===== src/rtl/bit_serializer.sv =====
`timescale 1ns/1ps
// bit_serializer: parallel-to-serial front end for the serial mod-5 detector.
// Takes WIDTH-bit words on a valid/ready handshake and emits them MSB-first,
// one bit per clock. A single pending buffer allows gapless back-to-back words.
//
// Ports:
//   clk          clock
//   rst_n        asynchronous active-low reset
//   i_in_data    parallel word, sampled only on accept
//   i_in_valid   source presents a word
//   o_in_ready   a word can be taken (accept = i_in_valid && o_in_ready)
//   o_ser_out    serial bit, MSB first, 0 when not valid
//   o_ser_valid  o_ser_out carries a word bit this cycle
//   o_ser_first  current bit is the MSB of a word
//   o_ser_last   current bit is the LSB of a word
//   o_busy       a word is shifting or pending
module bit_serializer #(
  parameter int unsigned WIDTH = 8
) (
  input  logic             clk,
  input  logic             rst_n,
  input  logic [WIDTH-1:0] i_in_data,
  input  logic             i_in_valid,
  output logic             o_in_ready,
  output logic             o_ser_out,
  output logic             o_ser_valid,
  output logic             o_ser_first,
  output logic             o_ser_last,
  output logic             o_busy
);

  localparam int unsigned CNT_W = (WIDTH < 2) ? 1 : $clog2(WIDTH);
  localparam logic [CNT_W-1:0] CNT_LAST = CNT_W'(WIDTH - 1);

  typedef enum logic {
    S_IDLE  = 1'b0,
    S_SHIFT = 1'b1
  } state_t;

  state_t           r_state;
  logic [WIDTH-1:0] r_sreg;
  logic [WIDTH-1:0] r_pbuf;
  logic [CNT_W-1:0] r_cnt;
  logic             r_pvalid;
  logic             r_in_ready;
  logic             r_ser_out;
  logic             r_ser_valid;
  logic             r_ser_first;
  logic             r_ser_last;
  logic             r_busy;

  logic             w_accept;
  logic             w_last_bit;
  logic [CNT_W-1:0] w_cnt_inc;

  // Ready depends only on the pending flag, so there is no path from i_in_valid.
  assign w_accept   = i_in_valid && !r_pvalid;
  assign w_last_bit = (r_cnt == CNT_LAST);
  assign w_cnt_inc  = CNT_W'(r_cnt + CNT_W'(1));

  // FSM, datapath and registered outputs. Outputs are loaded with the values
  // that describe the bit being presented in the following cycle.
  always_ff @(posedge clk or negedge rst_n) begin
    if (!rst_n) begin
      r_state     <= S_IDLE;
      r_sreg      <= '0;
      r_pbuf      <= '0;
      r_cnt       <= '0;
      r_pvalid    <= 1'b0;
      r_in_ready  <= 1'b1;
      r_ser_out   <= 1'b0;
      r_ser_valid <= 1'b0;
      r_ser_first <= 1'b0;
      r_ser_last  <= 1'b0;
      r_busy      <= 1'b0;
    end else begin
      // Idle-looking outputs unless a branch below presents a bit.
      r_ser_out   <= 1'b0;
      r_ser_valid <= 1'b0;
      r_ser_first <= 1'b0;
      r_ser_last  <= 1'b0;
      r_busy      <= 1'b0;

      case (r_state)
        S_IDLE: begin
          if (w_accept) begin
            r_state     <= S_SHIFT;
            r_sreg      <= i_in_data;
            r_cnt       <= '0;
            r_ser_valid <= 1'b1;
            r_ser_out   <= i_in_data[WIDTH-1];
            r_ser_first <= 1'b1;
            r_busy      <= 1'b1;
          end
        end

        S_SHIFT: begin
          if (!w_last_bit) begin
            r_sreg      <= r_sreg << 1;
            r_cnt       <= w_cnt_inc;
            r_ser_valid <= 1'b1;
            r_ser_out   <= r_sreg[WIDTH-2];
            r_ser_last  <= (w_cnt_inc == CNT_LAST);
            r_busy      <= 1'b1;
            // Park the next word until the current one finishes.
            if (w_accept) begin
              r_pbuf     <= i_in_data;
              r_pvalid   <= 1'b1;
              r_in_ready <= 1'b0;
            end
          end else if (r_pvalid) begin
            // Pending word follows the LSB with no bubble.
            r_sreg      <= r_pbuf;
            r_pvalid    <= 1'b0;
            r_in_ready  <= 1'b1;
            r_cnt       <= '0;
            r_ser_valid <= 1'b1;
            r_ser_out   <= r_pbuf[WIDTH-1];
            r_ser_first <= 1'b1;
            r_busy      <= 1'b1;
          end else if (w_accept) begin
            // Bypass: word arriving on the last-bit cycle goes straight in.
            r_sreg      <= i_in_data;
            r_cnt       <= '0;
            r_ser_valid <= 1'b1;
            r_ser_out   <= i_in_data[WIDTH-1];
            r_ser_first <= 1'b1;
            r_busy      <= 1'b1;
          end else begin
            r_state <= S_IDLE;
          end
        end

        default: r_state <= S_IDLE;
      endcase
    end
  end

  assign o_in_ready  = r_in_ready;
  assign o_ser_out   = r_ser_out;
  assign o_ser_valid = r_ser_valid;
  assign o_ser_first = r_ser_first;
  assign o_ser_last  = r_ser_last;
  assign o_busy      = r_busy;

endmodule


===== config.mk =====
export PLATFORM = ihp-sg13g2
export DESIGN_NAME = bit_serializer
export DESIGN_NICKNAME = d
export VERILOG_FILES = /design/src/rtl/bit_serializer.sv
export SDC_FILE = /design/constraint.sdc
export NUM_CORES = 1
export LEC_CHECK = 0
export ABC_AREA = 1
export CORE_AREA = 18 18 81 84
export DETAILED_ROUTE_END_ITERATION = 16
export DIE_AREA = 0 0 99 102
export DONT_BUFFER_PORTS = 1
export GPL_TIMING_DRIVEN = 0
export PLACE_DENSITY_LB_ADDON = 0.2
export SETUP_SLACK_MARGIN = 0.3
export SYNTH_ARGS = -nofsm -noshare
export SYNTH_HDL_FRONTEND = slang
export SYNTH_SLANG_ARGS = --single-unit

===== constraint.sdc =====
create_clock -name clk -period 1.6 [get_ports clk]
set_clock_uncertainty 0.15 [all_clocks]
set_input_delay 0.08 -clock clk [delete_from_list [all_inputs] [get_ports clk]]
set_output_delay 0.08 -clock clk [all_outputs]
set_load 0.01 [all_outputs]

==> results of run 1 <==
==> layer usage <==
layer / routed length, um / share of wire [%] / up-vias
Metal1: - / - / 584
Metal2: 2167 / 55 / 479
Metal3: 1601 / 41 / 28
Metal4: 149 / 3.8 / 0
Metal5: 0 / 0 / -
==> worst max path at each step <==
stage / endpoint / slack, ns / cells after the start
after floorplan: o_ser_out / 0.67 / 7
after global placement: r_pbuf[6] / 0.53 / 6
after detailed placement: r_sreg[1] / 0.29 / 7
after CTS: r_sreg[3] / 0.30 / 8
after global routing: r_sreg[3] / 0.30 / 8
final: r_sreg[3] / 0.37 / 8
==> cell type report <==
| type | instances | area, um2 | area share, % |
|---|---|---|---|
| flip-flops and latches | 24 | 1176 | 43.72 |
| multi-input cells | 108 | 889.1 | 33.06 |
| repair buffers | 29 | 341.1 | 12.69 |
| inverters | 27 | 159.7 | 5.938 |
| plain buffers | 4 | 78.02 | 2.901 |
| clock buffers | 5 | 45.36 | 1.687 |
==> placed cells by master, fill, tap and decap left out, drive strengths merged <==
cell	n
nand2	55
o21ai	14
nor2b	5
nor2	16
nand3	15
nor3	1
buf	27
inv	27
dfrbpq	24
a21oi	1
dlygate4sd3	11
xnor2	1
==> synth_stat cells <==
cell      instances
nand2_2           6
inv_1            24
dfrbpq_1         24
inv_2             1
buf_1             1
xnor2_1           1
nor2b_1           4
nor2_1           14
nand3_1          15
a21oi_1           1
nor2b_2           1
nand2_1          49
nor2_2            2
buf_8             3
inv_4             2
nor3_1            1
o21ai_1          14
==> timing repair <==
action / CTS / global route
endpoints found under the hold margin: 41 / 2
gates resized for setup: 0 / 4
setup buffers: 4 / 4
hold buffers: 10 / 1
setup endpoints to repair: 13 / 16
cloned: 0 / 0
pin swaps: 2 / 0
==> critical path, stage by stage <==
cell and delay, ns:
dlygate4sd3_1 0.37, nand2_2 0.10, buf_2 0.16, buf_8 0.10, buf_2 0.12, o21ai_1 0.12, nor2_1 0.06, nor2_1 0.06
==> state kept, by name, indices dropped and copies added, names as in the netlist <==
register	count
o_in_ready	1
o_ser_last	1
o_ser_out	1
r_cnt	3
r_pbuf	8
r_sreg	7
r_pvalid	1
o_ser_first	1
o_busy	1
==> cell families after synthesis <==
kind of cell	share of synthesized area, %
simple gates	32.07
buf+inv	10.32
xor+xnor	0.6304
flops	51.06
compound gates	5.910
==> through the flow <==
step           setup slack, ns  hold WS (ns)  total power, mW  util, %  instance area [um2]
2_1_floorplan           0.6690       0.02701            1.987        -                 2302
3_3_place_gp            0.5285       0.03658            2.142    57.42                 2302
3_5_place_dp            0.2943       0.03668            2.198    58.33                 2339
4_1_cts                 0.3004    0.00001102            2.450    64.84                 2600
5_1_grt                 0.2964        0.1664            2.654    67.06                 2689
6_report                0.3686        0.1484            2.483    67.06                 2689
==> report_power, final <==
part           switching [mW]  internal [mW]
logic                   0.543          0.431
clock network           0.116         0.0626
registers               0.115           1.21
==> results.cfg, run 1 <==
[outcome]
status = complete, no violations

[die]
dieArea_um2 = 10100
die_h_um = 102
num_rows = 17
fp.dieW_um = 99
core_area_um2 = 4010
start_util_pct = 57.42
io_pins = 17
nWellTaps = 0

[timing]
period_needed_ns = 1.231
rsz0062_at_grt = false
slew_headroom_pct = 90.23
slew_viol_final = 0
drv_fanout = 0
finalCritPeriodShare_pct = 76.96
tightestPinTransition_ns = 0.2449
hold_viol = 0
fin_tns_setup_ns = 0
finalSetupViolations = 0
timing.fmax_mhz = 812.1

[routing]
vias_per_cell = 5.538
routedWlPerCell_um = 19.89
first_iter_violations = 80
drc = 0
vias = 1091
detail-route-antenna-nets = 0
firstDrtPassIters = 4
wl_mm = 3.919

[placement]
dp.cells = 168
gp_congestion = 0.4612
place.detailed.hpwl_mm = 2.720
port_buffers = 0

[setup_path]
crit_path_end_kind = register
rr_endpoint = r_sreg[3]
worst-path-max-fanout = 8
setup.worst_path.start = i_in_valid
r2r_cells = 8
crit_arrival_ns = 1.16
critPathKind = input port to register
rr_startpoint = r_pvalid
critPathLaunchType = input port
rrSetupSlack_ns = 0.38
cp.required_ns = 1.53

[yosys]
netlist_area_um2 = 2302
synth_nets = 174
ys_seq_area_share_pct = 51.06
ys_types = 17
synth-seq-cells = 24
synth_top_area_share_pct = 51.06
synth_largest_area_cell = dfrbpq_1
synth_cells = 163
synth_warnings = 1
ys_top_cells_by_area = dfrbpq_1 51%, nand2_1 15%, nand3_1 5.9%
syn_avg_cell_area_um2 = 14.13

[cts]
root_buffer = buf_2
cts.sinks = 24
clockBufferDepth = 2
h-tree-depth = 2
cts_tree = done
clk_pin_slew_ns = 0.07
clkLatencyLatePin_ns = 0.19
cts_made_buffers = 5

[worst_hold_path]
hp-start = r_pbuf[1]
hold_path_depth = 2
min_to = r_pbuf[1]
hold_path_class = register to register

[power]
irDropWorstVdd_uv = 6969
p_leak_nw = 97.88
p_per_area_nw_per_um2 = 923.4

[grt]
grt_max_degree = 25
antenna_found_initial = 0
use_metal2_pct = 15.47
grt_pass1_wl_mm = 6.336
gr-max-usage-layer = Metal2
overflow = 0
grtUsagemetal4_pct = 0.2351
grt_pass1_vias = 1059
track_usage_pct = 5.726
use_metal3_pct = 7.990

[cells_and_area]
n_antenna_cell = 0
final_cells = 197
drive_gt1_share_pct = 13.20
area_growth_pct = 16.78
filler_cell_count = 214
final_nets = 210

[flow_run]
maxCapViolations = 0
Note: power is estimated with default switching activity, not from simulation.
==> run 2, diff against run 1 <==
--- a/config.mk
+++ b/config.mk
@@ -6,9 +6,9 @@
 export NUM_CORES = 1
 export LEC_CHECK = 0
 export ABC_AREA = 1
-export CORE_AREA = 18 18 81 84
+export CORE_MARGIN = 18
+export CORE_UTILIZATION = 55
 export DETAILED_ROUTE_END_ITERATION = 16
-export DIE_AREA = 0 0 99 102
 export DONT_BUFFER_PORTS = 1
 export GPL_TIMING_DRIVEN = 0
 export PLACE_DENSITY_LB_ADDON = 0.2
==> constraint.sdc (replaced) <==
create_clock -name clk -period 1.1 [get_ports clk]
set_clock_uncertainty 0.15 [all_clocks]
set_input_delay 0.055 -clock clk [delete_from_list [all_inputs] [get_ports clk]]
set_output_delay 0.055 -clock clk [all_outputs]
set_load 0.01 [all_outputs]
==> run 2 against run 1 <==
The run now ends with max-fanout violations, negative setup slack unresolved. Routed wire length rose by 13%. Setup slack worse by 0.37 ns. Total power up 79%. Sequential cell count stayed put. Combinational power increased by 130%. Sequential share of layout area is 6.3 points lower. Via count is 6.0% higher. Sequential power is 45% higher. Register-to-register slack lost 0.38 ns. Count of clock-buffer cells in the layout up 3. Die area rose by 0.42%. First-iteration DRC count is 20% lower. Critical endpoint is now r_cnt[1].
==> results.cfg, run 2 (synthesis results as in run 1) <==
[die]
start_util_pct = 59.19
dieArea_um2 = 10140
die_h_um = 100.7
io_pins = 17
nWellTaps = 0
fp.dieW_um = 100.7
num_rows = 16
core_area_um2 = 3890

[routing]
vias = 1157
drc = 0
vias_per_cell = 5.356
wl_mm = 4.420
routedWlPerCell_um = 20.46
firstDrtPassIters = 4
first_iter_violations = 64
detail-route-antenna-nets = 0

[outcome]
violations = max-fanout violations, negative setup slack
status = finished with violations

[timing]
finalCritPeriodShare_pct = 100.2
slew_viol_final = 0
timing.fmax_mhz = 907.2
tightestPinTransition_ns = 0.6542
slew_headroom_pct = 73.91
rsz0062_at_grt = true
hold_viol = 0
fin_ws_ns = -0.002277
drv_fanout = 1
finalSetupViolations = 1
period_needed_ns = 1.102

[setup_path]
worst-path-max-fanout = 6
critPathKind = register to register
cp.required_ns = 1.03
crit_slowest_cell = dfrbpq_2
rr_endpoint = r_cnt[1]
crit_chain = buf_2 -> buf_8 -> nor2b_2 -> buf_8 -> nand2_2 -> nand2_2 -> nor2b_1 -> nor2b_1
crit_arrival_ns = 1.03
cp-endpoint = r_cnt[1]
crit_path_end_kind = register
critPathLaunchType = register
r2r_cells = 8
cp_slowest_stage_delay_ns = 0.21
setup.worst_path.start = r_cnt[2]
rr_startpoint = r_cnt[2]
rrSetupSlack_ns = -0.002

[cells_and_area]
finalInstanceArea_um2 = 3164
final_nets = 226
top_regs = r_pbuf (8), r_sreg (7), r_cnt (3)
drive_gt1_share_pct = 33.80
largest_reg_flops = 8
final_util_pct = 81.34
area_growth_pct = 37.43
final_common_cell = nand2_1
n_antenna_cell = 0
final_cell_mix = 33 x nand2_1, 24 x inv_1, 22 x nand2_2
regMostFlops = r_pbuf

[cts]
h-tree-depth = 2
clockBufferDepth = 2
root_buffer = buf_2
cts.sinks = 24
cts_made_buffers = 5
clk_pin_slew_ns = 0.08
cts_tree = done
clkLatencyLatePin_ns = 0.21

[grt]
track_usage_pct = 7.014
overflow = 0
grt_pass1_vias = 1140
grt_pass1_wl_mm = 7.322
antenna_found_initial = 0
grt_max_degree = 25

[power]
finalPower_mw = 4.442
irDropWorstVdd_uv = 6806
p_per_area_nw_per_um2 = 1404
p_leak_nw = 76.05

[placement]
dpl_cell_area_um2 = 2353
port_buffers = 0
gp_congestion = 0.4599
place.detailed.hpwl_mm = 2.717

[worst_hold_path]
hold_path_class = register to register
hp-start = r_pbuf[6]

[flow_run]
maxCapViolations = 0
run 2: cell types whose count changed in the layout (fill, tap and decap cells not counted), moves of 2 or more:
cell      change
buf_1         +2
buf_16        +2
buf_2         +6
buf_8         +9
dfrbpq_1      -5
dfrbpq_2      +5
nand2_1      -16
nand2_2      +16
nor2_1        -6
nor2_2        +6
run 2: worst min path at each step:
stage / to / slack, ns / cells after the start
after global routing: r_pbuf[2] / 0.15 / 3
final: r_pbuf[6] / 0.16 / 2
after CTS: r_pbuf[5] / -0.22 / 0
after detailed placement: r_pbuf[5] / 0.006 / 0
after floorplan: o_in_ready / -0.001 / 0
after global placement: r_pbuf[5] / 0.006 / 0
run 2: critical path: cells and delay by family, from the launching register on:
family / cells / cell delay, ns
DFF: 1 / 0.21
buffers and inverters: 3 / 0.26
and+or+nand+nor: 5 / 0.36
run 2: cell type report:
cell class	count	area (um2)
sequential	24	1185
fill	148	725.8
timing repair buffer	45	687.7
inverter	27	163.3
buffer	4	79.83
multi-input combinational	108	981.6
clock buffer	8	67.13
run 2: layer usage:
layer	global-route usage (%)	vias up	routed length, um
Metal5	0	-	12
Metal4	0.1979	2	131
Metal3	9.940	28	1817
Metal2	19.10	508	2459
Metal1	-	619	-
run 2: where the power goes:
group          total (mW)  switching [mW]  internal [mW]
registers            1.93           0.150           1.78
logic                2.20            1.04           1.16
clock network       0.312           0.191          0.121
total                4.44            1.38           3.06
run 2: per-stage QoR:
step	hold slack (ns)	setup WS [ns]	setup TNS [ns]	cells
CTS	-0.2156	0.02899	0	211
floorplan	-0.001497	0.1953	0	163
finish	0.1557	-0.002277	-0.002277	216
global placement	0.005528	0.04528	0	163
global route	0.1488	-0.05510	-1.063	216
detailed placement	0.005914	-0.2024	-3.072	168
run 2: repair_timing:
action | CTS | global route
pin swaps | 18 | 5
setup buffers | 27 | 3
hold buffers | 8 | 2
gates resized for setup | 45 | 15
endpoints found under the hold margin | 43 | 26
endpoints found under the setup margin | 23 | 25
==> run 3, diff against run 2 <==
==> constraint.sdc (replaced) <==
create_clock -name clk -period 1.1 [get_ports clk]
set_clock_uncertainty 0.15 [all_clocks]
set_input_delay 0.165 -clock clk [delete_from_list [all_inputs] [get_ports clk]]
set_output_delay 0.165 -clock clk [all_outputs]
set_load 0.01 [all_outputs]
==> run 3 against run 2 <==
The flow finishes with violations (negative hold slack, negative setup slack). Die area unchanged. Global-route usage about the same. Core utilization down 0.56 points. First-iteration DRC count up 27%. Critical path depth unchanged. Count of clock-buffer cells in the layout unchanged. Setup slack worse by 0.0086 ns. Final cell count unchanged. Critical endpoint unchanged.
==> results.cfg, run 3 (synthesis results as in run 1) <==
[placement]
place.detailed.hpwl_mm = 2.717
gp_congestion = 0.4599
place_ws_ns = -0.2024
port_buffers = 0
dpl_cell_area_um2 = 2353

[cells_and_area]
top_regs = r_pbuf (8), r_sreg (7), r_cnt (3)
drive_gt1_share_pct = 33.80
largest_reg_flops = 8
final_cell_mix = 32 x nand2_1, 23 x nand2_2, 23 x inv_1
finalInstanceArea_um2 = 3143
regMostFlops = r_pbuf
area_growth_pct = 36.49
filler_cell_count = 154
final_nets = 226
final_common_cell = nand2_1
n_antenna_cell = 0

[timing]
period_needed_ns = 1.111
finalSetupViolations = 1
timing.hold.ws_ns = -0.1096
hold_viol = 24
tightestPinTransition_ns = 0.1232
slew_headroom_pct = 95.09
timing.fmax_mhz = 900.2
fin_ws_ns = -0.01091
slew_viol_final = 0
finalCritPeriodShare_pct = 101.0
rsz0062_at_grt = true
drv_fanout = 0

[routing]
first_iter_violations = 81
firstDrtPassIters = 4
detail-route-antenna-nets = 0
routedWlPerCell_um = 21.31
wl_mm = 4.603
vias = 1180
drc = 0
vias_per_cell = 5.463

[outcome]
status = finished with violations
violations = negative hold slack, negative setup slack

[grt]
antenna_found_initial = 0
overflow = 0
track_usage_pct = 7.025
grt_pass1_wl_mm = 7.394
grtUsagemetal4_pct = 0.3958
grt_pass1_vias = 1155
grt_max_degree = 25
gr-max-usage-layer = Metal2
use_metal3_pct = 10.02
use_metal2_pct = 18.85

[setup_path]
rr_endpoint = r_cnt[1]
setup.worst_path.start = r_cnt[2]
cp_slowest_stage_delay_ns = 0.21
r2r_cells = 8
crit_path_end_kind = register
rrSetupSlack_ns = -0.01
critPathKind = register to register
cp-endpoint = r_cnt[1]
critPathLaunchType = register
crit_slowest_cell = dfrbpq_2
rr_startpoint = r_cnt[2]
cp.required_ns = 1.03
crit_arrival_ns = 1.04
worst-path-max-fanout = 7
crit_chain = buf_2 -> buf_8 -> nor2b_2 -> buf_8 -> nand2_2 -> nand2_2 -> nor2b_1 -> nor2b_1

[power]
p_leak_nw = 75.64
p_per_area_nw_per_um2 = 1411
finalPower_mw = 4.436
irDropWorstVdd_uv = 6758

[die]
num_rows = 16
start_util_pct = 59.19
fp.dieW_um = 100.7
nWellTaps = 0
die_h_um = 100.7
dieArea_um2 = 10140
io_pins = 17
core_area_um2 = 3890

[cts]
root_buffer = buf_2
h-tree-depth = 2
cts_tree = done
clk_pin_slew_ns = 0.08
cts.sinks = 24
cts_made_buffers = 5
clkLatencyLatePin_ns = 0.21
clockBufferDepth = 2

[worst_hold_path]
hold_path_class = input port to async pin

[flow_run]
maxCapViolations = 0
==> run 3: layout make-up <==
class                   count  area, um2  area share [%]
clock buffers               8      67.13           2.136
repair buffers             45      660.4           21.02
flip-flops and latches     24       1185           37.70
multi-input cells         108      985.2           31.35
inverters                  27      165.1           5.254
plain buffers               4      79.83           2.540
==> run 3: per-stage QoR <==
step           util [%]  TNS [ns]  std cells
2_1_floorplan         -         0        163
3_3_place_gp      59.56         0        163
3_5_place_dp      60.49    -3.072        168
4_1_cts           78.17         0        212
5_1_grt           80.78   -0.4005        216
6_report          80.78  -0.01091        216
==> run 3: routing by layer <==
| layer | wire length, um | vias up | part of all wire (%) |
|---|---|---|---|
| Metal3 | 1883 | 41 | 41 |
| Metal5 | 0 | - | 0 |
| Metal1 | - | 619 | - |
| Metal4 | 195 | 0 | 4.2 |
| Metal2 | 2524 | 520 | 55 |
==> run 3: worst min path at each step <==
stage           from         end  slack [ns]  cells past startpoint
3_5_place_dp   rst_n   r_pbuf[5]        0.12                      0
2_1_floorplan  rst_n  o_in_ready        0.11                      0
5_1_grt        rst_n   r_pbuf[5]       -0.14                      0
4_1_cts        rst_n   r_pbuf[5]       -0.11                      0
6_report       rst_n   r_pbuf[5]       -0.11                      0
3_3_place_gp   rst_n   r_pbuf[5]        0.12                      0
==> run 3: timing repair <==
item                                   4_1_cts  5_1_grt
setup buffers                               28        3
gates resized for setup                     45       16
gates cloned                                 0        0
setup endpoints to repair                   25       27
hold buffers                                 8        1
endpoints found under the hold margin       35       27
pin swaps                                   18        7
==> run 3: critical path, delay by kind of cell, from the launching register on <==
kind | cells | cell delay [ns]
simple gates | 5 | 0.36
buf+inv | 3 | 0.27
flops | 1 | 0.21
==> run 3: power breakdown <==
group          internal, mW  switching (mW)
clock                 0.121           0.192
sequential             1.78           0.155
combinational          1.14            1.05
